<file path="config.mk">
export PLATFORM = asap7
export DESIGN_NAME = j17_control_flat
export DESIGN_NICKNAME = d
export VERILOG_FILES = /design/src/rtl/j17_pkg.sv /design/src/rtl/j17_control_if.sv /design/src/rtl/j17_decode.sv /design/src/rtl/j17_control.sv /design/src/flat_wrapper.sv
export SDC_FILE = /design/constraint.sdc
export NUM_CORES = 1
export LEC_CHECK = 0
export ABC_AREA = 1
export BUFFER_PORTS_ARGS = -buffer_cell BUFx2_ASAP7_75t_R
export CORE_ASPECT_RATIO = 0.5
export CORE_MARGIN = 1
export CORE_UTILIZATION = 50
export CORNER = TC
export CTS_CLUSTER_DIAMETER = 20
export DETAILED_ROUTE_END_ITERATION = 10
export PLACE_DENSITY = 0.74
export SYNTH_ARGS = -nofsm -noshare
export SYNTH_HDL_FRONTEND = slang
export SYNTH_SLANG_ARGS = --single-unit
</file>
<file path="constraint.sdc">
# times in ps, capacitances in fF
create_clock -name clock -period 365 [get_ports clock]
set_input_delay 18.25 -clock clock [delete_from_list [all_inputs] [get_ports clock]]
set_output_delay 18.25 -clock clock [all_outputs]
set_load 10 [all_outputs]
</file>
<file path="src/rtl/j17_pkg.sv">
// Shared definitions for the J17 control unit: opcode map, instruction field
// positions, FSM state encodings and the decoded control bundle.
package j17_pkg;

    localparam logic [4:0] OP_ALU_MAX = 5'd11;
    localparam logic [4:0] OP_MOV     = 5'd12;
    localparam logic [4:0] OP_STORE   = 5'd13;
    localparam logic [4:0] OP_BEQ     = 5'd14;
    localparam logic [4:0] OP_JMP     = 5'd20;
    localparam logic [4:0] OP_NOP     = 5'd21;
    localparam logic [4:0] OP_HALT    = 5'd31;

    localparam int OPC_HI    = 31;
    localparam int OPC_LO    = 27;
    localparam int OP1_HI    = 26;
    localparam int OP1_LO    = 24;
    localparam int IMM_BIT   = 23;
    localparam int FLAG_BIT  = 22;
    localparam int FLAG1_BIT = 21;
    localparam int OP2_HI    = 20;
    localparam int OP2_LO    = 0;

    localparam logic [2:0] ST_FETCH  = 3'd0;
    localparam logic [2:0] ST_DECODE = 3'd1;
    localparam logic [2:0] ST_MEM    = 3'd2;
    localparam logic [2:0] ST_EXEC   = 3'd3;
    localparam logic [2:0] ST_HALT   = 3'd4;

    localparam logic [1:0] RAM_IDLE  = 2'b00;
    localparam logic [1:0] RAM_WRITE = 2'b01;

    localparam logic [1:0] WB_ALU  = 2'd0;
    localparam logic [1:0] WB_NUM2 = 2'd1;

    typedef struct packed {
        logic [4:0]  alucode;
        logic [2:0]  op1;
        logic [20:0] op2;
        logic        im_control;
        logic        flag;
        logic        flag1;
        logic        regenable;
        logic [1:0]  ramenable;
        logic [2:0]  pc_control;
        logic [1:0]  writecode;
        logic        illegal;
        logic        halt;
    } ctrl_t;

endpackage

</file>
<file path="src/rtl/j17_control_if.sv">
// Instruction fetch handshake between the control unit and instruction memory.
interface j17_control_if;
    logic        instr_req;
    logic        instr_valid;
    logic [31:0] instr_data;

    modport master (output instr_req, input instr_valid, input instr_data);
    modport slave  (input instr_req, output instr_valid, output instr_data);
endinterface

</file>
<file path="src/rtl/j17_decode.sv">
// Purely combinational J17 instruction decoder: IR to control bundle plus
// illegal/halt classification.
module j17_decode
    import j17_pkg::*;
(
    input  logic [31:0] ir,
    output ctrl_t       ctrl
);

    logic [4:0] opc_s;

    assign opc_s = ir[OPC_HI:OPC_LO];

    // Field extraction and opcode classification
    always_comb begin
        ctrl            = '0;
        ctrl.op1        = ir[OP1_HI:OP1_LO];
        ctrl.op2        = ir[OP2_HI:OP2_LO];
        ctrl.im_control = ir[IMM_BIT];
        ctrl.flag       = ir[FLAG_BIT];
        ctrl.flag1      = ir[FLAG1_BIT];
        if (opc_s <= OP_ALU_MAX) begin
            ctrl.alucode   = opc_s;
            ctrl.writecode = WB_ALU;
            ctrl.regenable = 1'b1;
        end else begin
            case (opc_s)
                OP_MOV: begin
                    ctrl.writecode = WB_NUM2;
                    ctrl.regenable = 1'b1;
                end
                OP_STORE: ctrl.ramenable = RAM_WRITE;
                OP_NOP:   ctrl.halt = 1'b0;
                OP_HALT:  ctrl.halt = 1'b1;
                default: begin
                    // Branches map BEQ..JMP onto condition selects 1..7
                    if ((opc_s >= OP_BEQ) && (opc_s <= OP_JMP)) begin
                        ctrl.pc_control = 3'(opc_s - OP_STORE);
                    end else begin
                        ctrl.illegal = 1'b1;
                    end
                end
            endcase
        end
    end

endmodule

</file>
<file path="src/rtl/j17_control.sv">
// J17 multi-cycle control unit: fetch/decode/mem-wait/execute sequencing with
// registered control outputs and a one-cycle PC advance strobe per instruction.
module j17_control
    import j17_pkg::*;
#(
    parameter int MEM_WAIT = 1,
    parameter int COUNT_W  = 16
) (
    input  logic               clock,
    input  logic               reset,
    j17_control_if.master      bus,
    output logic [4:0]         alucode,
    output logic [2:0]         op1,
    output logic [20:0]        op2,
    output logic               imControl,
    output logic               flag,
    output logic               flag1,
    output logic               regenable,
    output logic [1:0]         ramenable,
    output logic [2:0]         pcControl,
    output logic [1:0]         writecode,
    output logic               pc_en,
    output logic               halted,
    output logic               illegal,
    output logic [COUNT_W-1:0] retired
);

    localparam int WCNT_W    = (MEM_WAIT > 1) ? $clog2(MEM_WAIT) : 1;
    localparam int WAIT_LOAD = (MEM_WAIT > 0) ? (MEM_WAIT - 1) : 0;

    logic [2:0]        state_r;
    logic [2:0]        state_nxt_s;
    logic [31:0]       ir_r;
    logic [WCNT_W-1:0] wait_r;
    logic              instr_req_r;
    logic              accept_s;
    logic              mem_op_s;
    logic              to_exec_s;
    ctrl_t             dec_s;

    j17_decode u_decode (
        .ir   (ir_r),
        .ctrl (dec_s)
    );

    assign bus.instr_req = instr_req_r;
    // A word offered before the request is raised is simply not taken
    assign accept_s  = (state_r == ST_FETCH) && instr_req_r && bus.instr_valid;
    assign mem_op_s  = (dec_s.flag | dec_s.flag1) && (MEM_WAIT > 0);
    assign to_exec_s = (state_nxt_s == ST_EXEC);

    // Next-state selection
    always_comb begin
        state_nxt_s = state_r;
        case (state_r)
            ST_FETCH: begin
                if (accept_s) state_nxt_s = ST_DECODE;
                else          state_nxt_s = ST_FETCH;
            end
            ST_DECODE: begin
                if (dec_s.halt)    state_nxt_s = ST_HALT;
                else if (mem_op_s) state_nxt_s = ST_MEM;
                else               state_nxt_s = ST_EXEC;
            end
            ST_MEM: begin
                if (wait_r == '0) state_nxt_s = ST_EXEC;
                else              state_nxt_s = ST_MEM;
            end
            ST_EXEC: state_nxt_s = ST_FETCH;
            ST_HALT: state_nxt_s = ST_HALT;
            default: state_nxt_s = ST_FETCH;
        endcase
    end

    // State, instruction register, fetch request and RAM wait counter
    always_ff @(posedge clock or posedge reset) begin
        if (reset) begin
            state_r     <= ST_FETCH;
            ir_r        <= 32'd0;
            instr_req_r <= 1'b0;
            wait_r      <= '0;
        end else begin
            state_r     <= state_nxt_s;
            instr_req_r <= (state_nxt_s == ST_FETCH);
            if (accept_s) begin
                ir_r <= bus.instr_data;
            end
            if ((state_r == ST_DECODE) && mem_op_s) begin
                wait_r <= WCNT_W'(WAIT_LOAD);
            end else if ((state_r == ST_MEM) && (wait_r != '0)) begin
                wait_r <= wait_r - WCNT_W'(1);
            end
        end
    end

    // Decoded fields captured in DECODE and held until the next DECODE
    always_ff @(posedge clock or posedge reset) begin
        if (reset) begin
            alucode   <= 5'd0;
            op1       <= 3'd0;
            op2       <= 21'd0;
            imControl <= 1'b0;
            flag      <= 1'b0;
            flag1     <= 1'b0;
            writecode <= 2'd0;
            illegal   <= 1'b0;
        end else if (state_r == ST_DECODE) begin
            alucode   <= dec_s.alucode;
            op1       <= dec_s.op1;
            op2       <= dec_s.op2;
            imControl <= dec_s.im_control;
            flag      <= dec_s.flag;
            flag1     <= dec_s.flag1;
            writecode <= dec_s.writecode;
            illegal   <= illegal | dec_s.illegal;
        end
    end

    // Execute strobes: registered on entry to EXEC so they last exactly one cycle
    always_ff @(posedge clock or posedge reset) begin
        if (reset) begin
            pc_en     <= 1'b0;
            regenable <= 1'b0;
            ramenable <= RAM_IDLE;
            pcControl <= 3'd0;
            halted    <= 1'b0;
            retired   <= '0;
        end else begin
            pc_en     <= to_exec_s;
            regenable <= to_exec_s && dec_s.regenable;
            ramenable <= to_exec_s ? dec_s.ramenable : RAM_IDLE;
            pcControl <= to_exec_s ? dec_s.pc_control : 3'd0;
            halted    <= (state_nxt_s == ST_HALT);
            if (to_exec_s) begin
                retired <= retired + COUNT_W'(1);
            end
        end
    end

endmodule

</file>
<file path="src/flat_wrapper.sv">
// flat-port wrapper written by rule: the top's interface ports become plain ports
module j17_control_flat import j17_pkg::*;
#(
    parameter int MEM_WAIT = 1,
    parameter int COUNT_W  = 16
)
  (clock, reset, alucode, op1, op2, imControl, flag, flag1, regenable, ramenable, pcControl, writecode, pc_en, halted, illegal, retired, bus_instr_req, bus_instr_valid, bus_instr_data);
  j17_control_if bus_i ();
  input  logic clock;
  input  logic reset;
  output logic [4:0] alucode;
  output logic [2:0] op1;
  output logic [20:0] op2;
  output logic imControl;
  output logic flag;
  output logic flag1;
  output logic regenable;
  output logic [1:0] ramenable;
  output logic [2:0] pcControl;
  output logic [1:0] writecode;
  output logic pc_en;
  output logic halted;
  output logic illegal;
  output logic [COUNT_W-1:0] retired;
  output wire logic [$bits(bus_i.instr_req)-1:0] bus_instr_req;
  input wire logic [$bits(bus_i.instr_valid)-1:0] bus_instr_valid;
  input wire logic [$bits(bus_i.instr_data)-1:0] bus_instr_data;
  assign bus_instr_req = bus_i.instr_req;
  assign bus_i.instr_valid = bus_instr_valid;
  assign bus_i.instr_data = bus_instr_data;
  j17_control #(.MEM_WAIT(MEM_WAIT), .COUNT_W(COUNT_W)) u_core (.clock(clock), .reset(reset), .bus(bus_i), .alucode(alucode), .op1(op1), .op2(op2), .imControl(imControl), .flag(flag), .flag1(flag1), .regenable(regenable), .ramenable(ramenable), .pcControl(pcControl), .writecode(writecode), .pc_en(pc_en), .halted(halted), .illegal(illegal), .retired(retired));
endmodule
</file>
==> results of run 1 <==
[cell type report]
class                           instances  area (µm²)  share of cell area (%)
Clock buffer                           10        1.12                    1.35
Clock inverter                          6        1.06                    1.28
Inverter                               75        3.34                    4.01
Multi-Input combinational cell        233        23.5                    28.2
Sequential cell                        92        34.9                    41.9
Tap cell                               58        1.69                    2.03
Tie cell                               95        4.16                    5.00
Timing Repair Buffer                  180        13.4                    16.2
[critical path, cell delays in order, from the launching register on]
cell	delay, ps
DFFASRHQNx1	81
INVx1	31
NAND2x1	21
OAI21x1	30
NOR2x1	22
OAI21x1	41
BUFx6f	41
NAND2x1	17
OAI21x1	10
[how the worst max path moves through the flow]
stage / to / depth (start not counted)
5_1_grt: u_core.retired[8] / 8
4_1_cts: u_core.retired[8] / 8
3_3_place_gp: u_core.retired[5] / 8
2_1_floorplan: u_core.retired[2] / 7
6_report: u_core.retired[9] / 8
3_5_place_dp: u_core.retired[9] / 8
[state kept, by name, summed over array words and instances, names as in the netlist]
name and count:
u_core.ir_r 32, u_core.op2 21, u_core.retired 16, u_core.alucode 4, u_core.op1 3, u_core.pcControl 3, u_core.state_r 2, u_core.bus.instr_req 1
u_core.flag 1, u_core.flag1 1, u_core.halted 1, u_core.illegal 1, u_core.imControl 1, u_core.pc_en 1, u_core.ramenable 1, u_core.regenable 1
u_core.wait_r 1, u_core.writecode 1
[through the flow]
step                cell area [µm²]  hold slack, ps  power, mW  cells
floorplan                      67.4            28.9      0.244    515
global placement               74.9            45.4      0.250    650
detailed placement             74.9            45.5      0.250    650
CTS                            82.1           0.171      0.439    735
global route                   83.2           0.556      0.453    749
finish                         83.2            3.25      0.440    749
[placed cells by master, fill, tap and decap left out]
master	count
BUFx10	1
NAND2x1	69
INVx5	1
AND2x2	3
XNOR2x2	1
XOR2x2	16
DFFASRHQNx1	92
INVx1	72
TIELOx1	3
OA22x2	1
BUFx6f	4
TIEHIx1	92
OR3x1	6
BUFx3	2
INVx6	2
AND3x1	8
INVx4	1
AND4x1	3
CKINVDCx5p33	2
INVx2	2
AO21x1	24
OA21x2	44
OR2x2	1
AOI211x1	2
NOR3x1	1
INVx3	1
BUFx4	9
NAND3x1	3
OA211x2	1
NAND2x2	1
BUFx2	174
NOR2x1	30
OAI21x1	19
[cell families after synthesis]
logic type | share of synthesized area, %
buffers and inverters | 7.78
AND/OR/NAND/NOR | 17.9
AO/OA/AOI/OAI | 14.9
XOR/XNOR | 4.30
flip-flops | 55.0
other | 0.138
[per-layer routing]
layer  vias to the layer above  part of all wire [%]
M6                           0                     0
M7                           -                     0
M1                        1724                     -
M4                          62                   8.2
M2                        2451                    37
M5                           0                   4.1
M3                         206                    51
[power by group through the flow]
stage          sequential [mW]  combinational (mW)  clock, mW
6_report                 0.221              0.0361      0.183
5_1_grt                  0.221              0.0384      0.194
4_1_cts                  0.221              0.0329      0.185
3_5_place_dp             0.229              0.0214          0
3_3_place_gp             0.229              0.0213          0
2_1_floorplan            0.230              0.0139          0
==> run metrics, run 1 <==
status finished, final reports clean; Syn Area/Cell between 0.15 and 0.2 µm²; full die area between 150 and 200 µm²; worst setup path startpoint u_core.ir_r[28]; first-pass GRT wire length 1860 µm; r2r endpoint u_core.retired[9]; Flop pwr share about 50%; GR Util M4 approximately 3.6%; async set-reset flop share out of synthesis 100%; CTS-repair resized insts 0; Critical Path End Type flop; Finished Core Util between 60% and 70%; Hold Buf Count CTS between 60 and 70; Die Y about 10 µm; WL M2 425 µm; final hold violations 0; M3 wire length a little under 600 µm; busiest grt layer M2; Setup-failing EPs final 0; Synth Register Bits just over 90; switching share of total power 30.8%; Max-Cap Viols 0; RSZ-0062 raised after global routing false; fin crit period 319 ps; fmax approximately 3100 MHz; H-tree depth 3; Routed Antenna Nets 0; Synth top cells by count DFFASRHQNx1, INVx1, NAND2x1, OA21x2, NOR2x1; Clk pin slew, worst setup/hold paths between 20 and 30 ps; post-synthesis cell type count 27; Post-Place Worst Slack between 40 and 50 ps; Worst Max-Slew Pin Slew around 170 ps; port bufs roughly 90; DRC Markers 0; Post-Synthesis Cells roughly 420; Antenna Cells 0; fill cell count roughly 650; maximum clock path buffer count 2; period utilization between 80% and 90%; Final WS setup 45.9 ps; DR iter-0 viols 124; WL/cell between 1.5 and 2 µm; routed vias 4443; combinational fraction of design power 8.2%; Area Growth Syn to Fin 31.2%; clk root buf BUFx4; M2 Use GR between 10% and 20%; Worst R2R Path Depth 8; starting density of the core around 51%; grt total ovfl 0; critical path type flop to flop; final WL roughly 1200 µm; Int Pwr a little over 0.3 mW; crit-path max FO 17; startpoint types flop; Worst Hold Class primary input to asynchronous set/reset pin; Final Wtd Congestion between 0.5 and 0.6; DPL Wire Length ~760 µm; vias per cell 5.93; switching pwr about 0.14 mW; Clock Skews 4.75 ps; CP arrival 367 ps; core box area 124 µm²; Synth top area share between 50% and 60%; Pleak around 70 nW; post-route setup TNS 0 ps; Required @ worst endpoint 413 ps; Max Slew Vio Count 0; yosys warns 1; FF-to-FF Start u_core.ir_r[28]; CTS tree done; clock network power share a little over two fifths; clk sink count 92; insertion delay to the later sink of the worst-skew pair between 60 and 70 ps; register area share after synthesis 55.0%; M4 WL post-DR 94 µm; share of cells above drive strength 1 38.6%; largest net degree at the start of global routing 65; vias in the first global route ~4200; cts bufs inserted 9; Layout Nets slightly above 700; synth top area cells DFFASRHQNx1, NAND2x1, OA21x2, INVx1, NOR2x1; drt first pass iters 3; Die W roughly 18 µm; cell area power density 5290 nW/µm²; Synth area leader DFFASRHQNx1; Global Route Usage Sum roughly 8.1%; Max IR drop VDD roughly 1800 µV; global routing usage on M3 16.4%; Rel. slew slack between 40% and 50%; row count 29; prevailing post-synth register cell DFFASRHQNx1; R2R Setup Slk 46 ps; Mapped Area roughly 63 µm²; number of setup buffers added after CTS 0; I/O pin cnt 95; most common cell in the synthesized netlist DFFASRHQNx1
No activity file was read; power rests on OpenSTA's default activity.
==> run 2: changes to the inputs <==
--- a/config.mk
+++ b/config.mk
@@ -16,4 +16,6 @@
 export PLACE_DENSITY = 0.74
 export SYNTH_ARGS = -nofsm -noshare
 export SYNTH_HDL_FRONTEND = slang
+export SYNTH_HIERARCHICAL = 1
+export SYNTH_MINIMUM_KEEP_SIZE = 0
 export SYNTH_SLANG_ARGS = --single-unit
==> run metrics, run 2 <==
clk sink count 95 (was 92); synth top area cells DFFASRHQNx1, NOR2x1, AO21x1, INVx1, BUFx2 (was DFFASRHQNx1, NAND2x1, OA21x2, INVx1, NOR2x1); period utilization 95.6% (was 87.4%); Layout Nets 767 (was 721); first-pass GRT wire length 1950 µm (was 1860 µm); number of setup buffers added after CTS 0 (unchanged); async set-reset flop share out of synthesis 100% (unchanged); Die W 18.6 µm (was 17.9 µm); full die area 191 µm² (was 178 µm²); Finished Core Util 63.9% (was 66.9%); routed vias 4537 (was 4443); critical path type flop to flop (unchanged); post-route setup TNS 0 ps (unchanged); startpoint types flop (unchanged); insertion delay to the later sink of the worst-skew pair 65 ps (was 66 ps); most common cell after layout, fill and taps aside BUFx2 (unchanged); Max-Cap Viols 0 (unchanged); grt total ovfl 0 (unchanged); r2r endpoint u_core/retired[6] (was u_core.retired[9]); most frequent cells in the layout BUFx2, INVx1, DFFASRHQNx1, TIEHIx1, NOR2x1 (was BUFx2, DFFASRHQNx1, TIEHIx1); maximum clock path buffer count 2 (unchanged); DP Area 78.8 µm² (was 74.9 µm²); HP Start bus_instr_data[6]; vias per cell 5.69 (was 5.93); Routed Antenna Nets 0 (unchanged); cts bufs inserted 9 (unchanged); WL/cell 1.46 µm (was 1.54 µm); final hold slack 3.61 ps (was 3.25 ps); cell area power density 5240 nW/µm² (was 5290 nW/µm²); row count 30 (was 29); Antenna Cells 0 (unchanged); status finished, final reports clean (unchanged); clk root buf BUFx4 (unchanged); Post-Synthesis Cells 503 (was 422); share of cells above drive strength 1 31.2% (was 38.6%); Syn Area/Cell 0.137 µm² (was 0.150 µm²); Synth top area share 52.3% (was 55.0%); largest registers u_core/ir_r: 32 flops, u_core/op2: 21 flops, u_core/retired: 16 flops (was u_core.ir_r: 32 flops, u_core.op2: 21 flops, u_core.retired: 16 flops); Synth area leader DFFASRHQNx1 (unchanged); final WL 1170 µm (was 1150 µm); Rel. slew slack 40.1% (was 46.7%); hold path endpoint u_core/ir_r[6]; Die Y 10.3 µm (was 9.96 µm); fin crit period 349 ps (was 319 ps); Mapped Area 68.8 µm² (was 63.4 µm²); Clock Skews 4.27 ps (was 4.75 ps); vias in the first global route 4343 (was 4185); Max IR drop VDD 2830 µV (was 1840 µV); post-synthesis cell type count 24 (was 27); Critical Path End Type flop (unchanged); DPL Wire Length 810 µm (was 762 µm); crit-path max FO 26 (was 17); fmax 2870 MHz (was 3130 MHz); Worst Hold Class primary input to flop (was primary input to asynchronous set/reset pin); Post-Layout Cell Count 797 (was 749); Final Wtd Congestion 0.552 (was 0.533); Required @ worst endpoint 414 ps (was 413 ps); Synth Register Bits 95 (was 92); Total Power 0.448 mW (was 0.440 mW); H-tree depth 3 (unchanged); number of flip-flops in the largest register 32 (unchanged); Clk pin slew, worst setup/hold paths 28 ps (was 29 ps); prevailing post-synth register cell DFFASRHQNx1 (unchanged); R2R Setup Slk 16 ps (was 46 ps); largest net degree at the start of global routing 65 (unchanged); I/O pin cnt 95 (unchanged); Worst R2R Path Depth 11 (was 8); Setup-failing EPs final 0 (unchanged); register area share after synthesis 52.3% (was 55.0%); FF-to-FF Start u_core/ir_r[27] (was u_core.ir_r[28]); Area Growth Syn to Fin 24.3% (was 31.2%); fill cell count 757 (was 645); Global Route Usage Sum 7.69% (was 8.07%); worst hold path depth 4; Worst Max-Slew Pin Slew 192 ps (was 171 ps); drt first pass iters 3 (unchanged); port bufs 94 (was 91); CP arrival 398 ps (was 367 ps); yosys warns 34 (was 1); most flop-heavy register u_core/ir_r (was u_core.ir_r); DRC Markers 0 (unchanged); Final WS setup 16.1 ps (was 45.9 ps); RSZ-0062 raised after global routing false (unchanged); CTS tree done (unchanged); Synth top cells by count INVx1, DFFASRHQNx1, NOR2x1, AO21x1, BUFx2 (was DFFASRHQNx1, INVx1, NAND2x1, OA21x2, NOR2x1); Finished Cell Area 85.6 µm² (was 83.2 µm²); most common cell in the synthesized netlist INVx1 (was DFFASRHQNx1); final hold violations 0 (unchanged); Post-Place Worst Slack 21.7 ps (was 47.8 ps); Pleak 70.9 nW (was 71.2 nW); core box area 134 µm² (was 124 µm²); Inst Count DP 712 (was 650); DR iter-0 viols 99 (was 124); Max Slew Vio Count 0 (unchanged); starting density of the core 51.4% (was 51.0%)
-- run 2: cell types whose count changed in the layout (fill, tap and decap cells not counted), sizes merged, moves of 4 or more --
cell / delta
BUF: -7
NAND2: -48
OA21: -41
AOI21: +7
INV: +36
AND2: +15
NOR2: +54
OAI21: -9
OR3: -6
XOR2: -6
NOR3: +4
AO21: +48
-- run 2: cell type report --
| cell class | instances | area [µm²] | share of cell area (%) |
|---|---|---|---|
| sequential | 95 | 36.0 | 42.1 |
| tie | 98 | 4.29 | 5.01 |
| clock inverter | 4 | 0.335 | 0.392 |
| multi-input combinational | 246 | 24.0 | 28.1 |
| clock buffer | 12 | 1.37 | 1.60 |
| tap | 60 | 1.75 | 2.04 |
| inverter | 111 | 4.99 | 5.83 |
| timing repair buffer | 171 | 12.8 | 15.0 |
-- run 2: logic make-up (layout without fill, tap and decap cells) --
group / after synthesis / after routing / share of synthesized area [%]
compound gates: 94 / 94 / 12.9
xor+xnor: 10 / 10 / 2.33
buf+inv: 160 / 298 / 12.6
flops: 95 / 95 / 52.3
other cells: 2 / 98 / 0.127
simple gates: 142 / 142 / 19.7
-- run 2: worst max path at each step --
stage / endpoint / cells past startpoint / start
6_report: u_core/retired[6] / 11 / u_core/ir_r[27]
5_1_grt: u_core/retired[6] / 11 / u_core/ir_r[27]
4_1_cts: u_core/retired[6] / 12 / u_core/ir_r[31]
3_5_place_dp: u_core/retired[6] / 12 / u_core/ir_r[31]
3_3_place_gp: u_core/retired[6] / 12 / u_core/ir_r[31]
2_1_floorplan: u_core/retired[2] / 13 / u_core/ir_r[30]
-- run 2: power breakdown --
part / total [mW] / switching (mW) / internal, mW
Clock: 0.177 / 0.104 / 0.0729
Combinational: 0.0353 / 0.0198 / 0.0155
Sequential: 0.237 / 0.000244 / 0.236
Total: 0.448 / 0.124 / 0.325
-- run 2: metal layers --
layer | track usage (%) | routed length (µm)
M2 | 17.4 | 452
M7 | 0 | 0
M6 | 0 | 0
M4 | 3.24 | 104
M3 | 14.9 | 558
M5 | 2.30 | 48
-- run 2: critical path: stages, from the launching register on --
cell         delay (ps)
DFFASRHQNx1          67
INVx1                30
AND2x2               31
NAND2x1              13
INVx1                10
INVx1                14
AND3x1               22
NAND2x1              14
AOI21x1              15
BUFx6f               26
AND2x2               39
XOR2x2               34
-- run 2: timing repair --
item                       in CTS  in global routing
hold endpoints to repair       78                  3
hold buffers                   66                  3
setup endpoints to repair       0                  3
resized for setup               0                  1
==> run 3: changes to the inputs <==
--- a/config.mk
+++ b/config.mk
@@ -6,7 +6,7 @@
 export NUM_CORES = 1
 export LEC_CHECK = 0
 export ABC_AREA = 1
-export BUFFER_PORTS_ARGS = -buffer_cell BUFx2_ASAP7_75t_R
+export BUFFER_PORTS_ARGS = -buffer_cell BUFx4_ASAP7_75t_R
 export CORE_ASPECT_RATIO = 0.5
 export CORE_MARGIN = 1
 export CORE_UTILIZATION = 50
==> run metrics, run 3 (synthesis gave the netlist of run 2 again) <==
fill cell count 724 (was 757); DR iter-0 viols 77 (was 99); starting density of the core 51.4% (unchanged); Area Growth Syn to Fin 27.9% (was 24.3%); FF-to-FF Start u_core/ir_r[27] (unchanged); Rel. slew slack 46.6% (was 40.1%); Antenna Cells 0 (unchanged); Layout Nets 764 (was 767); core box area 134 µm² (unchanged); Final Wtd Congestion 0.556 (was 0.552); fin crit period 345 ps (was 349 ps); crit-path max FO 26 (unchanged); largest registers u_core/ir_r: 32 flops, u_core/op2: 21 flops, u_core/retired: 16 flops (unchanged); cell area power density 5130 nW/µm² (was 5240 nW/µm²); row count 30 (unchanged); post-route setup TNS 0 ps (unchanged); most common cell after layout, fill and taps aside INVx1 (was BUFx2); startpoint types flop (unchanged); area of the multi-input gates 24.0 µm² (unchanged); Clk pin slew, worst setup/hold paths 29 ps (was 28 ps); clk sink count 95 (unchanged); routed vias 4475 (was 4537); largest net degree at the start of global routing 65 (unchanged); Finished Core Util 65.8% (was 63.9%); Global Route Usage Sum 7.81% (was 7.69%); Worst Hold Class primary input to asynchronous set/reset pin (was primary input to flop); clk root buf BUFx4 (unchanged); Reg area 36.0 µm² (unchanged); grt total ovfl 0 (unchanged); most frequent cells in the layout INVx1, BUFx4, DFFASRHQNx1, TIEHIx1, NOR2x1 (was BUFx2, INVx1, DFFASRHQNx1, TIEHIx1, NOR2x1); cts bufs inserted 9 (unchanged); full die area 191 µm² (unchanged); I/O pin cnt 95 (unchanged); critical path type flop to flop (unchanged); fmax 2900 MHz (was 2870 MHz); share of cells above drive strength 1 30.9% (was 31.2%); H-tree depth 3 (unchanged); number of flip-flops in the largest register 32 (unchanged); Max IR drop VDD 2400 µV (was 2830 µV); DPL Wire Length 813 µm (was 810 µm); period utilization 94.6% (was 95.6%); Max-Cap Viols 0 (unchanged); maximum clock path buffer count 2 (unchanged); DRC Markers 0 (unchanged); number of setup buffers added after CTS 0 (unchanged); Worst Max-Slew Pin Slew 171 ps (was 192 ps); vias per cell 5.64 (was 5.69); worst setup path startpoint u_core/ir_r[27] (unchanged); most flop-heavy register u_core/ir_r (unchanged); vias in the first global route 4427 (was 4343); insertion delay to the later sink of the worst-skew pair 65 ps (about the same); port bufs 94 (unchanged); WL/cell 1.46 µm (about the same); Die W 18.6 µm (unchanged); first-pass GRT wire length 1970 µm (was 1950 µm); CTS tree done (unchanged); Required @ worst endpoint 414 ps (about the same); Routed Antenna Nets 0 (unchanged); Die Y 10.3 µm (unchanged); final WL 1160 µm (was 1170 µm); Clock Skews 4.64 ps (was 4.27 ps); status finished, final reports clean (unchanged); Setup-failing EPs final 0 (unchanged); Max Slew Vio Count 0 (unchanged); RSZ-0062 raised after global routing false (unchanged); drt first pass iters 3 (unchanged); CP arrival 394 ps (was 398 ps); Pleak 78.5 nW (was 70.9 nW); Critical Path End Type flop (unchanged); final hold violations 0 (unchanged)
run 3: report_power, final:
group	total (mW)	internal [mW]	switching, mW
registers	0.237	0.236	0.000237
logic	0.0384	0.0186	0.0197
clock network	0.176	0.0729	0.103
run 3: per-layer routing:
layer  wire length, µm  global-route usage [%]  up-vias  share of wire (%)
M1                   -                       -     1818                  -
M2                 457                    17.4     2385                 39
M3                 564                    15.2      213                 49
M4                  90                    3.24       59                7.7
M5                  49                    2.62        0                4.2
M6                   0                       0        0                  0
M7                   0                       0        -                  0
run 3: layout make-up:
type                            count  share of cell area [%]
Clock buffer                       12                    1.56
Clock inverter                      4                   0.381
Inverter                          111                    5.66
Multi-Input combinational cell    246                    27.3
Sequential cell                    95                    40.9
Tap cell                           60                    1.99
Tie cell                           98                    4.87
Timing Repair Buffer              168                    17.4
run 3: critical path, stage by stage, from the launching register on:
cell and delay [ps]:
DFFASRHQNx1 67, INVx1 29, AND2x2 31, NAND2x1 13, INVx1 10, INVx1 14, AND3x1 22, NAND2x1 15
AOI21x1 15, BUFx6f 27, AND2x2 37, XOR2x2 33
run 3: timing repair:
action                                 4_1_cts  5_1_grt
gates resized for setup                      0        1
endpoints found under the hold margin       75        3
setup endpoints to repair                    0        1
hold buffers                                65        1
run 3: path summary, 6_finish.rpt:
| check | end | slack (ps) | depth (start not counted) |
|---|---|---|---|
| min in group clock | u_core/ir_r[1] | 11 | 4 |
| max in group asynchronous | u_core/op2[18] | 251 | 5 |
| hold / removal | u_core/ir_r[6] | 9 | 4 |
| setup reg to reg | u_core/retired[6] | 20 | 11 |
| hold reg to reg | u_core/retired[13] | 58 | 1 |
| setup / recovery | u_core/retired[6] | 20 | 11 |
run 3: per-stage QoR:
stage	cells	setup slack, ps	power (mW)	hold WS (ps)	instance area (µm²)
6_report	794	19.9	0.451	8.68	88.0
5_1_grt	794	11.1	0.465	6.54	88.0
4_1_cts	793	13.0	0.454	0.875	88.0
3_5_place_dp	712	20.2	0.271	50.8	81.5
3_3_place_gp	712	24.0	0.271	50.4	81.5
2_1_floorplan	599	23.7	0.260	26.1	73.0
